### src/rtl/trivium_ctrl.sv
// trivium_ctrl
//   Sequencer for a Trivium keystream core. On start it reloads the core,
//   runs WARMUP discarded steps, then packs keystream bits LSB-first into
//   bytes and delivers exactly len bytes on a valid/ready port. When a byte
//   would complete while the output register is still held, the core is
//   stalled so no keystream bit is dropped or duplicated.
//
// Optional feature macro: TRIVIUM_CTRL_XOR_EN
//   When defined, adds a plaintext input port. Each completed keystream byte
//   is XORed with pt_data, and the core stalls until pt_valid is present.
//
// Ports
//   clk, rst         clock, asynchronous active-low reset
//   start, abort     begin a session (IDLE only) / cancel from any state
//   len              bytes to deliver, latched on accepted start
//   core_rst_n       active-low reset to the core (low for one LOAD cycle)
//   core_en          core step enable
//   ks_bit           keystream bit of the core's current state
//   out_data/valid   output byte and its valid, out_ready from the consumer
//   pt_data/valid    plaintext byte (XOR build only), pt_ready consumes it
//   busy             high whenever not IDLE
//   done             one-cycle pulse after the last byte is accepted
module trivium_ctrl #(
  parameter int WARMUP = 1152,
  parameter int LEN_W  = 16
) (
  input  logic             clk,
  input  logic             rst,
  input  logic             start,
  input  logic             abort,
  input  logic [LEN_W-1:0] len,
  output logic             core_rst_n,
  output logic             core_en,
  input  logic             ks_bit,
  output logic [7:0]       out_data,
  output logic             out_valid,
  input  logic             out_ready,
`ifdef TRIVIUM_CTRL_XOR_EN
  input  logic [7:0]       pt_data,
  input  logic             pt_valid,
  output logic             pt_ready,
`endif
  output logic             busy,
  output logic             done
);

  // Warm-up counter is at least 11 bits, wider only if WARMUP demands it.
  localparam int WC_W = ($clog2(WARMUP + 1) > 11) ? $clog2(WARMUP + 1) : 11;
  localparam logic [WC_W-1:0] WARM_LAST = WC_W'(WARMUP - 1);

  typedef enum logic [2:0] {IDLE, LOAD, WARM, RUN, DRAIN} state_t;

  state_t           state, state_nxt;
  logic [WC_W-1:0]  warm_cnt;
  logic [2:0]       bitcnt;
  logic [6:0]       collect;
  logic [LEN_W-1:0] remain;

  logic handshake;
  logic out_full;
  logic byte_done;
  logic [7:0] ks_byte;

  assign handshake = out_valid && out_ready;
  // The 8th bit has nowhere to go while the previous byte is still held.
  assign out_full  = (bitcnt == 3'd7) && out_valid && !out_ready;
  assign byte_done = (state == RUN) && (bitcnt == 3'd7) && core_en;
  // collect holds bits 0..6 of the byte; the live ks_bit supplies bit 7.
  assign ks_byte   = {ks_bit, collect};

  always_ff @(posedge clk or negedge rst) begin
    if (!rst) state <= IDLE;
    else      state <= state_nxt;
  end

  always_comb begin
    state_nxt  = state;
    core_en    = 1'b0;
    core_rst_n = 1'b1;
    busy       = (state != IDLE);
`ifdef TRIVIUM_CTRL_XOR_EN
    pt_ready   = 1'b0;
`endif
    case (state)
      IDLE: begin
        if (start && (len != '0)) state_nxt = LOAD;
      end
      LOAD: begin
        core_rst_n = 1'b0;
        state_nxt  = WARM;
      end
      WARM: begin
        core_en = 1'b1;
        if (warm_cnt == WARM_LAST) state_nxt = RUN;
      end
      RUN: begin
`ifdef TRIVIUM_CTRL_XOR_EN
        core_en = !out_full && !((bitcnt == 3'd7) && !pt_valid);
`else
        core_en = !out_full;
`endif
        if (core_en && (bitcnt == 3'd7) && (remain == LEN_W'(1)))
          state_nxt = DRAIN;
      end
      DRAIN: begin
        if (handshake) state_nxt = IDLE;
      end
      default: state_nxt = IDLE;
    endcase
`ifdef TRIVIUM_CTRL_XOR_EN
    pt_ready = byte_done && !abort;
`endif
    if (abort) state_nxt = IDLE;
  end

  always_ff @(posedge clk or negedge rst) begin
    if (!rst) begin
      warm_cnt  <= '0;
      bitcnt    <= '0;
      collect   <= '0;
      remain    <= '0;
      out_data  <= '0;
      out_valid <= 1'b0;
      done      <= 1'b0;
    end else if (abort) begin
      warm_cnt  <= '0;
      bitcnt    <= '0;
      collect   <= '0;
      remain    <= '0;
      out_valid <= 1'b0;
      done      <= 1'b0;
    end else begin
      done <= 1'b0;
      case (state)
        IDLE: begin
          if (start) begin
            if (len == '0) done   <= 1'b1;
            else           remain <= len;
          end
        end
        LOAD: begin
          warm_cnt <= '0;
          bitcnt   <= '0;
        end
        WARM: begin
          warm_cnt <= warm_cnt + 1'b1;
        end
        RUN: begin
          // A handshake empties the register unless a new byte lands now.
          if (handshake) out_valid <= 1'b0;
          if (core_en) begin
            bitcnt  <= bitcnt + 1'b1;
            collect <= {ks_bit, collect[6:1]};
            if (byte_done) begin
`ifdef TRIVIUM_CTRL_XOR_EN
              out_data <= ks_byte ^ pt_data;
`else
              out_data <= ks_byte;
`endif
              out_valid <= 1'b1;
              remain    <= remain - LEN_W'(1);
            end
          end
        end
        DRAIN: begin
          if (handshake) begin
            out_valid <= 1'b0;
            done      <= 1'b1;
          end
        end
        default: ;
      endcase
    end
  end

endmodule

### config.mk
export PLATFORM = asap7
export DESIGN_NAME = trivium_ctrl
export DESIGN_NICKNAME = d
export VERILOG_FILES = /design/src/rtl/trivium_ctrl.sv
export SDC_FILE = /design/constraint.sdc
export NUM_CORES = 1
export LEC_CHECK = 0
export BUFFER_PORTS_ARGS = -buffer_cell BUFx2_ASAP7_75t_R
export CAP_MARGIN = 20
export CORE_MARGIN = 1.5
export CORE_UTILIZATION = 60
export CORNER = TC
export CTS_BUF_LIST = BUFx16f_ASAP7_75t_R
export DETAILED_ROUTE_END_ITERATION = 10
export PLACE_DENSITY = 0.81
export SETUP_SLACK_MARGIN = 40.0
export SLEW_MARGIN = 0
export SYNTH_ARGS = -nofsm -noshare
export SYNTH_HDL_FRONTEND = slang
export SYNTH_SLANG_ARGS = --single-unit
export TNS_END_PERCENT = 10
### constraint.sdc
# times in ps, capacitances in fF
create_clock -name clk -period 340 [get_ports clk]
set_input_delay 34 -clock clk [delete_from_list [all_inputs] [get_ports clk]]
set_output_delay 34 -clock clk [all_outputs]
set_load 0.5 [all_outputs]
* After elaboration in Yosys (flattened, before gate mapping) *
Cells that the tools add are included.
W data, S select, Z words.

storage, ports and cells
  output and inout bits = 13
  word-level logic and storage cells = 84
  bits in registers = 50

operators by class
  equality and inequality tests = 15
  reduce and logical (&&, ||, !) cells = 25
  muxes and demuxes = 32
  add/subtract/negate cells = 3
  bitwise logic cells = 1

operators with widths
  cell                     number
  $mux W16                 5
  $pmux W16 S2             1
  $pmux W11 S2             1
  $mux W3                  7
  $mux W7                  3
  $ne A3 B3 Y1 const B     7
  $eq A16 B1 Y1 const B    1
  $logic_not A16 Y1        1
  $reduce_bool A16 Y1      1
  $sub A16 B1 Y16 const B  1
  $pmux W3 S5              1
  $reduce_bool A3 Y1       5
  $add A11 B1 Y11 const B  1
  $eq A11 B11 Y1 const B   1
  $mux W11                 1
  $mux W1                  9
  $logic_and A1 B1 Y1      8
  $reduce_and A4 Y1        2
  $eq A3 B2 Y1 const B     2
  $eq A3 B3 Y1 const B     2
  $pmux W1 S2              3
  $pmux W3 S2              1
  $reduce_and A5 Y1        1
  $reduce_and A2 Y1        2
  7 further kinds          9

* Logic depth before layout (Yosys ltp) *
Gate-level depths: netlist of the first run.

  word-level depth = 10
  mapped depth = 7
  mapped depth without buffers = 5

* Worst setup path after synthesis of the first run *
OpenSTA, ideal clock, no wires.

  path kind = register to register
  from = register bitcnt[1]
  to = register remain[6]
  required time = 312.1 ps
  clock period less this slack = 299.9 ps
  data arrival time = 272.0 ps
  cell stages (with the launch flop) = 7
  setup slack = 40.1 ps
  cell sequence = DFFASRHQNx1 -> OR5x1 -> AND4x2 -> AO21x2 -> BUFx6f -> OA211x2 -> OAI22x1

between the ends
  word-level cells in the longest chain between the ends = 8

RTL lines
  what                                    RTL line  text
  start, declared                         55        logic [2:0] bitcnt;
  start signal, assigned                  152       bitcnt <= bitcnt + 1'b1;
  $eq A3 B3 Y1 (*)                        66, 67
  $logic_and A1 B1 Y1 (2 in series)       66        assign out_full = (bitcnt == 3'd7) && out_valid && !out_ready;
  $logic_not A1 Y1                        100       core_en = !out_full;
  $pmux W1 S2                             84        case (state)
  $logic_and A1 B1 Y1                     67        assign byte_done = (state == RUN) && (bitcnt == 3'd7) && core_en;
  $ne A3 B3 Y1 (no source line)           --
  $reduce_and A5 Y1 (no source line) (*)  --
  end signal, assigned                    138       else remain <= len;
  end signal, assigned                    161       remain <= remain - LEN_W'(1);
  end, declared                           57        logic [LEN_W-1:0] remain;

Mark *: on every way between the ends. The rest lies on a longest branch, timed or not.
A chain may end at the register's enable or synchronous reset.

* Worst setup path after layout of the first run *
  from = register remain[4]
  to = register remain[13]

between the ends
  word-level cells in the longest chain between the ends = 5

RTL lines
  what             RTL line  text
  $sub A16 B1 Y16  161
  $mux W16         154       if (byte_done) begin
  $mux W16         151       if (core_en) begin
  $pmux W16 S2     134       case (state)
  $mux W16         125       end else if (abort) begin

Every way passes these cells. The select of a mux whose other input is x is not followed.

==> flow_metrics.env, run 1 <==
export IMPL_status="completed"
export IMPL_n_fill_cell=374
export IMPL_drive_above_1_share_pct=29.5
export IMPL_synthCells=324
export IMPL_max_freq_mhz=3400
export IMPL_skew_ps=3.13
export IMPL_worstMarginPinSlew_ps=222
export IMPL_drt_first_pass_iters=2
export IMPL_worstPathRequired_ps=363
export IMPL_slowest_stage="DFFASRHQNx1"
export IMPL_antenna_cells=0
export IMPL_htreeDepth=2
export IMPL_numCtsBuffers=5
export IMPL_endpoint_kind="flop"
export IMPL_total_power_mw=0.752
export IMPL_die_h_um=11.7
export IMPL_syn_cell_area_sq_um=45.0
export IMPL_post_route_period_util_pct=86.6
export IMPL_fin_nets=426
export IMPL_timing_rr_start="remain[4]"
export IMPL_grt_max_degree=51
export IMPL_setup_viol=0
export IMPL_rows=31
export IMPL_wl_per_cell_um=1.97
export IMPL_start_util_pct=62.3
export IMPL_root_buffer="BUFx16f"
export IMPL_multi_input_area_sq_um=22.7
export IMPL_hold_path_class="primary input to flop"
export IMPL_io_pins=35
export IMPL_p_per_area_nw_per_um2=14300
export IMPL_grt_pass1_vias=3112
export IMPL_gp_congestion=0.556
export IMPL_path_clk_slew_ps=12
export IMPL_track_usage_pct=8.12
export IMPL_drt_total_wl_um=920
export IMPL_critPathMaxStageDelay_ps=72
export IMPL_drv_slew=0
export IMPL_path_cells="AND5x1 > AND4x1 > AND2x2 > AND5x1 > OR3x1"
export IMPL_die_area_sq_um=136
export IMPL_arrival_ps=317
export IMPL_numClockSinks=50
export IMPL_clk_latency_ps=42
export IMPL_syn2layout_area_growth_pct=16.8
export IMPL_cts_tree="built"
export IMPL_hp_start="len[12]"
export IMPL_grt_pass1_wl_um=1470
export IMPL_hold_buffers=0
export IMPL_portBuffers=34
export IMPL_critPathLaunch="remain[4]"
export IMPL_hold_viol=0
export IMPL_place_hpwl_um=666
export IMPL_cp_max_fo=6
export IMPL_dpl_cell_area_sq_um=50.6
export IMPL_design_area_sq_um=52.6
export IMPL_vias=3416
export IMPL_start_kind="flop"
export IMPL_via_per_inst=7.33
export IMPL_maxSlewHeadroom_pct=30.7
export IMPL_drt_first_iter_violations=89
export IMPL_yosysSeqAreaShare_pct=42.1
export IMPL_synth_cell_types=35
export IMPL_seq_area_sq_um=19.0
export IMPL_ir_drop_v=0.00406
export IMPL_coreArea_sq_um=72.3
export IMPL_rsz0062_at_grt="true"
export IMPL_ys_ff_latch=50
export IMPL_clk_path_buf_depth=2
export IMPL_post_route_drc_count=0
export IMPL_overflow=0
export IMPL_chipWidth_um=11.7
export IMPL_cpMostUsedCell="AND5x1"
export IMPL_ant_nets=0
export IMPL_yosys_warnings=1
export IMPL_layout_min_cycle_time_ps=295
export IMPL_final_cell_mix="50 x DFFASRHQNx1, 50 x TIEHIx1, 34 x BUFx2, 33 x INVx1"
export IMPL_syn_area_per_cell_sq_um=0.139
export IMPL_power_leakage_nw=38.3
export IMPL_finalSetupTns_ps=0
export IMPL_max_cap_viol_count=0
export IMPL_critical_path_class="flop to flop"
cells by family (layout without fill, tap and decap cells):
family | Yosys count | after routing | synth area share [%]
AO/OA/AOI/OAI | 107 | 107 | 27.7
AND/OR/NAND/NOR | 107 | 107 | 22.3
buffers and inverters | 58 | 89 | 7.51
flip-flops | 50 | 50 | 42.1
other | 1 | 50 | 0.0971
XOR/XNOR | 1 | 1 | 0.356
where the power goes:
| part | internal, mW | switching (mW) | total [mW] |
|---|---|---|---|
| logic | 0.159 | 0.191 | 0.350 |
| clock network | 0.105 | 0.0675 | 0.172 |
| registers | 0.185 | 0.0445 | 0.230 |
| total | 0.449 | 0.303 | 0.752 |
worst paths after layout:
path                          endpoint  slack, ps  depth (start not counted)
min reg2reg                  remain[9]         58                          1
max                         remain[13]         45                          5
min                         remain[12]         16                          3
max reg2reg                 remain[13]         45                          5
min in group asynchronous  warm_cnt[6]         33                          1
max in group asynchronous   collect[0]        258                          1
synthesized netlist by cell type:
| cell | instances | area (sq um) |
|---|---|---|
| AO31x2 | 1 | 0.233 |
| NAND3x1 | 1 | 0.160 |
| DFFASRHQNx1 | 50 | 19.0 |
| INVx2 | 1 | 0.0583 |
| AND4x1 | 10 | 1.02 |
| XOR2x2 | 1 | 0.160 |
| OA31x2 | 1 | 0.219 |
| NAND2x1 | 22 | 1.92 |
| OA33x2 | 1 | 0.146 |
| TIEHIx1 | 1 | 0.0437 |
| OR2x2 | 7 | 0.612 |
| NOR3x1 | 1 | 0.160 |
| OA211x2 | 18 | 2.10 |
| AND3x1 | 22 | 1.92 |
| AOI22x1 | 5 | 0.729 |
| AO21x2 | 2 | 0.204 |
| AND4x2 | 1 | 0.117 |
| AO21x1 | 20 | 1.75 |
| OA21x2 | 16 | 1.63 |
| AO32x1 | 4 | 0.467 |
| NOR2x1 | 4 | 0.350 |
| INVx1 | 34 | 1.49 |
| OR4x1 | 12 | 1.22 |
| AND5x1 | 3 | 0.350 |
| AND2x2 | 11 | 0.962 |
| BUFx6f | 2 | 0.292 |
| OR5x1 | 1 | 0.117 |
| NAND2x2 | 1 | 0.146 |
| OR3x1 | 11 | 0.962 |
| BUFx2 | 20 | 1.46 |
| OAI21x1 | 10 | 1.17 |
| AO33x2 | 1 | 0.146 |
| BUFx3 | 1 | 0.0875 |
| OAI22x1 | 14 | 2.04 |
| AOI21x1 | 14 | 1.63 |
sequential cells by signal, indices dropped and copies added, names as in the netlist:
| name | count |
|---|---|
| warm_cnt | 11 |
| collect | 7 |
| remain | 16 |
| bitcnt | 3 |
| out_data | 8 |
| out_valid | 1 |
| state | 3 |
| done | 1 |
metal layers:
layer  wire, um  up-vias  global-route usage [%]  share of wire, %
M5           33        0                    1.91               3.6
M1            -     1274                       -                 -
M2          323     1845                    18.8                35
M6            0        0                       0                 0
M3          466      267                    16.5                51
M4           97       30                    2.23                11
M7            0        -                       0                 0
worst max-delay path, delay by kind of cell, from the launching register on:
kind / cells / cell delay (ps)
flops: 1 / 72
simple gates: 5 / 203
layout make-up:
type                            count  area share, %
Multi-Input combinational cell    215           43.1
Clock inverter                      2          0.333
Sequential cell                    50           36.0
Clock buffer                        5           3.05
Timing Repair Buffer               47           6.88
Tap cell                           62           3.44
Tie cell                           50           4.16
Inverter                           35           2.97
repair_timing:
action	CTS	global route
resized for setup	1	2
setup buffers	1	1
pin swaps	0	0
setup endpoints to repair	15	8
cloned	0	0
per-stage QoR:
stage | hold WS [ps] | setup slack [ps] | utilization (%) | std cells
2_1_floorplan | 12.8 | 40.1 | - | 373
3_3_place_gp | 56.3 | 41.8 | 70.0 | 457
3_5_place_dp | 55.8 | 35.5 | 70.0 | 457
4_1_cts | 15.6 | 39.0 | 72.6 | 465
5_1_grt | 14.9 | 37.6 | 72.7 | 466
6_report | 15.9 | 45.5 | 72.7 | 466
(Power assumes the default switching activity.)
==> run 2: changes to the inputs <==
==> constraint.sdc (replaced) <==
# times in ps, capacitances in fF
create_clock -name clk -period 340 [get_ports clk]
set_input_delay 51 -clock clk [delete_from_list [all_inputs] [get_ports clk]]
set_output_delay 51 -clock clk [all_outputs]
set_load 0.5 [all_outputs]
==> flow_metrics.env, run 2 (synthesized netlist as in run 1, its figures left out) <==
export IMPL_start_util_pct=62.3
export IMPL_grt_pass1_vias=3193
export IMPL_p_per_area_nw_per_um2=14400
export IMPL_largest_register_ffs=16
export IMPL_drt_first_pass_iters=4
export IMPL_worstPathRequired_ps=363
export IMPL_design_area_sq_um=53.2
export IMPL_coreArea_sq_um=72.3
export IMPL_clk_latency_ps=41
export IMPL_sequentialPowerShare_pct=30.1
export IMPL_critical_path_class="flop to flop"
export IMPL_multi_input_area_sq_um=22.8
export IMPL_wl_m4_um=113
export IMPL_status="completed"
export IMPL_clockPowerShare_pct=23.6
export IMPL_grt_max_degree=51
export IMPL_reg_top3="remain x16, warm_cnt x11, out_data x8"
export IMPL_htreeDepth=2
export IMPL_max_freq_mhz=3340
export IMPL_wl_m2_um=323
export IMPL_die_area_sq_um=136
export IMPL_place_hpwl_um=684
export IMPL_vias=3553
export IMPL_final_cell_mix="50 x DFFASRHQNx1, 50 x TIEHIx1, 34 x INVx1, 34 x BUFx2"
export IMPL_chipWidth_um=11.7
export IMPL_hold_path_class="primary input to flop"
export IMPL_drive_above_1_share_pct=29.8
export IMPL_die_h_um=11.7
export IMPL_p_switching_mw=0.311
export IMPL_gp_congestion=0.556
export IMPL_track_usage_pct=8.49
export IMPL_syn2layout_area_growth_pct=18.2
export IMPL_clk_path_buf_depth=2
export IMPL_hold_viol=0
export IMPL_start_kind="flop"
export IMPL_post_route_drc_count=0
export IMPL_path_clk_slew_ps=13
export IMPL_ir_drop_v=0.00473
export IMPL_cts_tree="built"
export IMPL_drt_total_wl_um=957
export IMPL_largest_register="remain"
export IMPL_fin_nets=430
export IMPL_max_cap_viol_count=0
export IMPL_numClockSinks=50
export IMPL_root_buffer="BUFx16f"
export IMPL_arrival_ps=322
export IMPL_wl_m3_um=491
export IMPL_antenna_cells=0
export IMPL_dpl_cell_area_sq_um=50.9
export IMPL_p_int_mw=0.454
export IMPL_seq_area_sq_um=19.0
export IMPL_worstMarginPinSlew_ps=233
export IMPL_n_fill_cell=370
export IMPL_post_route_period_util_pct=88.0
export IMPL_drv_slew=0
export IMPL_drt_first_iter_violations=126
export IMPL_setup_ws_ps=40.6
export IMPL_cp_max_fo=6
export IMPL_rsz0062_at_grt="true"
export IMPL_rows=31
export IMPL_pre_cts_ws_ps=27.1
export IMPL_numCtsBuffers=5
export IMPL_power_leakage_nw=39.1
export IMPL_io_pins=35
export IMPL_overflow=0
export IMPL_endpoint_kind="flop"
export IMPL_via_per_inst=7.54
export IMPL_maxSlewHeadroom_pct=27.0
export IMPL_portBuffers=34
export IMPL_setup_viol=0
export IMPL_ant_nets=0
export IMPL_layout_min_cycle_time_ps=299
export IMPL_pwr_share_comb_pct=46.3
export IMPL_skew_ps=2.83
export IMPL_wl_per_cell_um=2.03
export IMPL_finalSetupTns_ps=0
export IMPL_p_sw_share_pct=40.7
export IMPL_grt_pass1_wl_um=1540
[run 2: power by group through the flow]
stage / Sequential [mW] / Clock, mW / Combinational, mW
2_1_floorplan: 0.223 / 0 / 0.306
3_3_place_gp: 0.231 / 0 / 0.341
6_report: 0.230 / 0.181 / 0.354
5_1_grt: 0.233 / 0.188 / 0.368
3_5_place_dp: 0.232 / 0 / 0.345
4_1_cts: 0.230 / 0.181 / 0.346
[run 2: layout make-up]
class	count	area share, %
Timing Repair Buffer	50	7.28
Tie cell	50	4.11
Clock inverter	3	0.931
Sequential cell	50	35.6
Clock buffer	5	3.01
Multi-Input combinational cell	216	42.8
Tap cell	62	3.40
Inverter	35	2.90
[run 2: final timing paths]
check	startpoint	end	slack [ps]	depth (start not counted)
min	len[5]	remain[5]	33	3
max in group asynchronous	rst	remain[12]	239	1
min in group asynchronous	rst	warm_cnt[6]	46	1
max	remain[4]	remain[13]	41	5
min reg2reg	remain[9]	remain[9]	57	1
max reg2reg	remain[4]	remain[13]	41	5
[run 2: stage by stage]
step / hold slack, ps / total power [mW] / utilization [%] / cells
after floorplan: 29.8 / 0.529 / - / 373
after CTS: 31.6 / 0.757 / 73.2 / 468
after global routing: 31.2 / 0.789 / 73.6 / 471
after detailed placement: 56.6 / 0.577 / 70.3 / 460
after global placement: 55.7 / 0.571 / 70.3 / 460
final: 32.7 / 0.765 / 73.6 / 471
[run 2: critical path, stage by stage, from the launching register on]
cell and delay (ps):
DFFASRHQNx1 74, AND5x1 58, AND4x1 56, AND2x2 33, AND5x1 41, OR3x1 18
[run 2: timing repair]
action / 4_1_cts / 5_1_grt
hold buffers: 0 / 0
endpoints found under the setup margin: 11 / 13
resized for setup: 1 / 1
setup buffers: 0 / 2
gates cloned: 0 / 1
pin swaps: 0 / 0
[run 2: layer usage]
metal	GRT usage, %	part of all wire [%]
M2	19.6	34
M3	17.6	51
M4	1.85	12
M5	2.03	3.0
M6	0	0
M7	0	0
==> run 3: changes to the inputs <==
--- a/config.mk
+++ b/config.mk
@@ -12,6 +12,7 @@
 export CORNER = TC
 export CTS_BUF_LIST = BUFx16f_ASAP7_75t_R
 export DETAILED_ROUTE_END_ITERATION = 10
+export GPL_TIMING_DRIVEN = 0
 export PLACE_DENSITY = 0.81
 export SETUP_SLACK_MARGIN = 40.0
 export SLEW_MARGIN = 0
==> flow_metrics.env, run 3 (synthesized netlist as in run 1, its figures left out) <==
export IMPL_post_route_period_util_pct=87.5
export IMPL_dpl_cell_area_sq_um=51.5
export IMPL_total_power_mw=0.774
export IMPL_slowest_stage="DFFASRHQNx1"
export IMPL_die_area_sq_um=136
export IMPL_rows=31
export IMPL_place_hpwl_um=664
export IMPL_ir_drop_v=0.00511
export IMPL_fin_nets=447
export IMPL_portBuffers=34
export IMPL_grt_max_degree=51
export IMPL_reg_top3="remain x16, warm_cnt x11, out_data x8"
export IMPL_drv_slew=0
export IMPL_critical_path_class="flop to flop"
export IMPL_path_delay_family="simple AND/OR/NAND/NOR gates"
export IMPL_hold_buffers=0
export IMPL_start_kind="flop"
export IMPL_skew_ps=3.07
export IMPL_power_leakage_nw=41.1
export IMPL_finalSetupTns_ps=0
export IMPL_wl_m4_um=107
export IMPL_max_freq_mhz=3360
export IMPL_drt_first_iter_violations=132
export IMPL_cpMostUsedCell="AND5x1"
export IMPL_clk_latency_ps=41
export IMPL_via_per_inst=7.20
export IMPL_endpoint_kind="flop"
export IMPL_layout_min_cycle_time_ps=297
export IMPL_worstPathRequired_ps=362
export IMPL_seq_area_sq_um=19.0
export IMPL_start_util_pct=62.3
export IMPL_track_usage_pct=8.21
export IMPL_arrival_ps=320
export IMPL_numCtsBuffers=5
export IMPL_htreeDepth=2
export IMPL_antenna_cells=0
export IMPL_final_cell_mix="52 x BUFx2, 50 x DFFASRHQNx1, 50 x TIEHIx1, 32 x INVx1"
export IMPL_design_area_sq_um=54.3
export IMPL_cp_max_fo=6
export IMPL_die_h_um=11.7
export IMPL_drt_total_wl_um=922
export IMPL_largest_register_ffs=16
export IMPL_n_fill_cell=368
export IMPL_hold_viol=0
export IMPL_wl_per_cell_um=1.89
export IMPL_io_pins=35
export IMPL_numClockSinks=50
export IMPL_final_common_cell="BUFx2"
export IMPL_wl_m3_um=457
export IMPL_root_buffer="BUFx16f"
export IMPL_rsz0062_at_grt="true"
export IMPL_drive_above_1_share_pct=32.5
export IMPL_grt_pass1_vias=3129
export IMPL_grt_pass1_wl_um=1500
export IMPL_vias=3506
export IMPL_coreArea_sq_um=72.3
export IMPL_setup_viol=0
export IMPL_multi_input_area_sq_um=22.7
export IMPL_critPathMaxStageDelay_ps=72
export IMPL_overflow=0
export IMPL_chipWidth_um=11.7
export IMPL_max_cap_viol_count=0
export IMPL_path_clk_slew_ps=12
export IMPL_status="completed"
export IMPL_syn2layout_area_growth_pct=20.7
export IMPL_largest_register="remain"
export IMPL_clk_path_buf_depth=2
export IMPL_drt_first_pass_iters=4
export IMPL_maxSlewHeadroom_pct=33.3
export IMPL_cts_tree="built"
export IMPL_post_route_drc_count=0
export IMPL_p_per_area_nw_per_um2=14300
export IMPL_worstMarginPinSlew_ps=213
export IMPL_gp_congestion=0.563
export IMPL_ant_nets=0
export IMPL_wl_m2_um=321
export IMPL_critPathBufInv=0
export IMPL_hold_path_class="primary input to flop"
export IMPL_path_cells="AND5x1 > AND4x1 > AND2x2 > AND5x1 > OR3x1"
## run 3: cell types whose count changed in the layout (fill, tap and decap cells not counted), moves of 2 or more
cell and change:
BUFx3 -4, INVx1 -2, BUFx2 +18, BUFx6f +3
## run 3: worst paths after layout
path | to | from | slack, ps | cells past startpoint
min in group asynchronous | warm_cnt[2] | rst | 50 | 1
max in group asynchronous | remain[13] | rst | 245 | 1
max | remain[13] | remain[4] | 43 | 5
max reg2reg | remain[13] | remain[4] | 43 | 5
min | remain[12] | len[12] | 33 | 3
min reg2reg | remain[9] | remain[9] | 57 | 1
## run 3: worst min-delay path: cells and delay by family
family / cells / cell delay, ps
AO/OA/AOI/OAI: 2 / 19
buffers and inverters: 1 / 17
## run 3: metrics by stage
| step | setup WS, ps | cells | utilization, % | hold WS [ps] |
|---|---|---|---|---|
| 4_1_cts | 36.5 | 482 | 74.4 | 33.0 |
| 2_1_floorplan | 40.1 | 373 | - | 29.8 |
| 5_1_grt | 39.2 | 487 | 75.1 | 33.3 |
| 6_report | 42.5 | 487 | 75.1 | 32.8 |
| 3_3_place_gp | 18.2 | 469 | 71.2 | 55.5 |
| 3_5_place_dp | 18.6 | 469 | 71.2 | 56.7 |
## run 3: repair_timing
item                                    4_1_cts  5_1_grt
gates cloned                                  0        1
endpoints found under the setup margin       13       20
setup buffers                                 6        4
pin swaps                                     1        1
gates resized for setup                       0        5
## run 3: layout make-up
type                       count  share of cell area [%]
multi-input combinational    216                    41.9
sequential                    50                    34.9
timing repair buffer          44                    6.28
tie                           50                    4.02
buffer                        23                    3.43
tap                           62                    3.33
clock buffer                   5                    2.95
inverter                      35                    2.92
clock inverter                 2                   0.322
## run 3: where the power goes
part / total, mW / internal [mW] / switching (mW)
registers: 0.227 / 0.185 / 0.0416
clock network: 0.172 / 0.105 / 0.0667
logic: 0.376 / 0.176 / 0.200
## run 3: layer usage
layer	vias up	part of all wire [%]	track usage [%]
M7	-	0	0
M6	0	0	0
M1	1318	-	-
M4	45	12	2.03
M2	1894	35	19.7
M3	249	50	16.3
M5	0	3.9	2.03
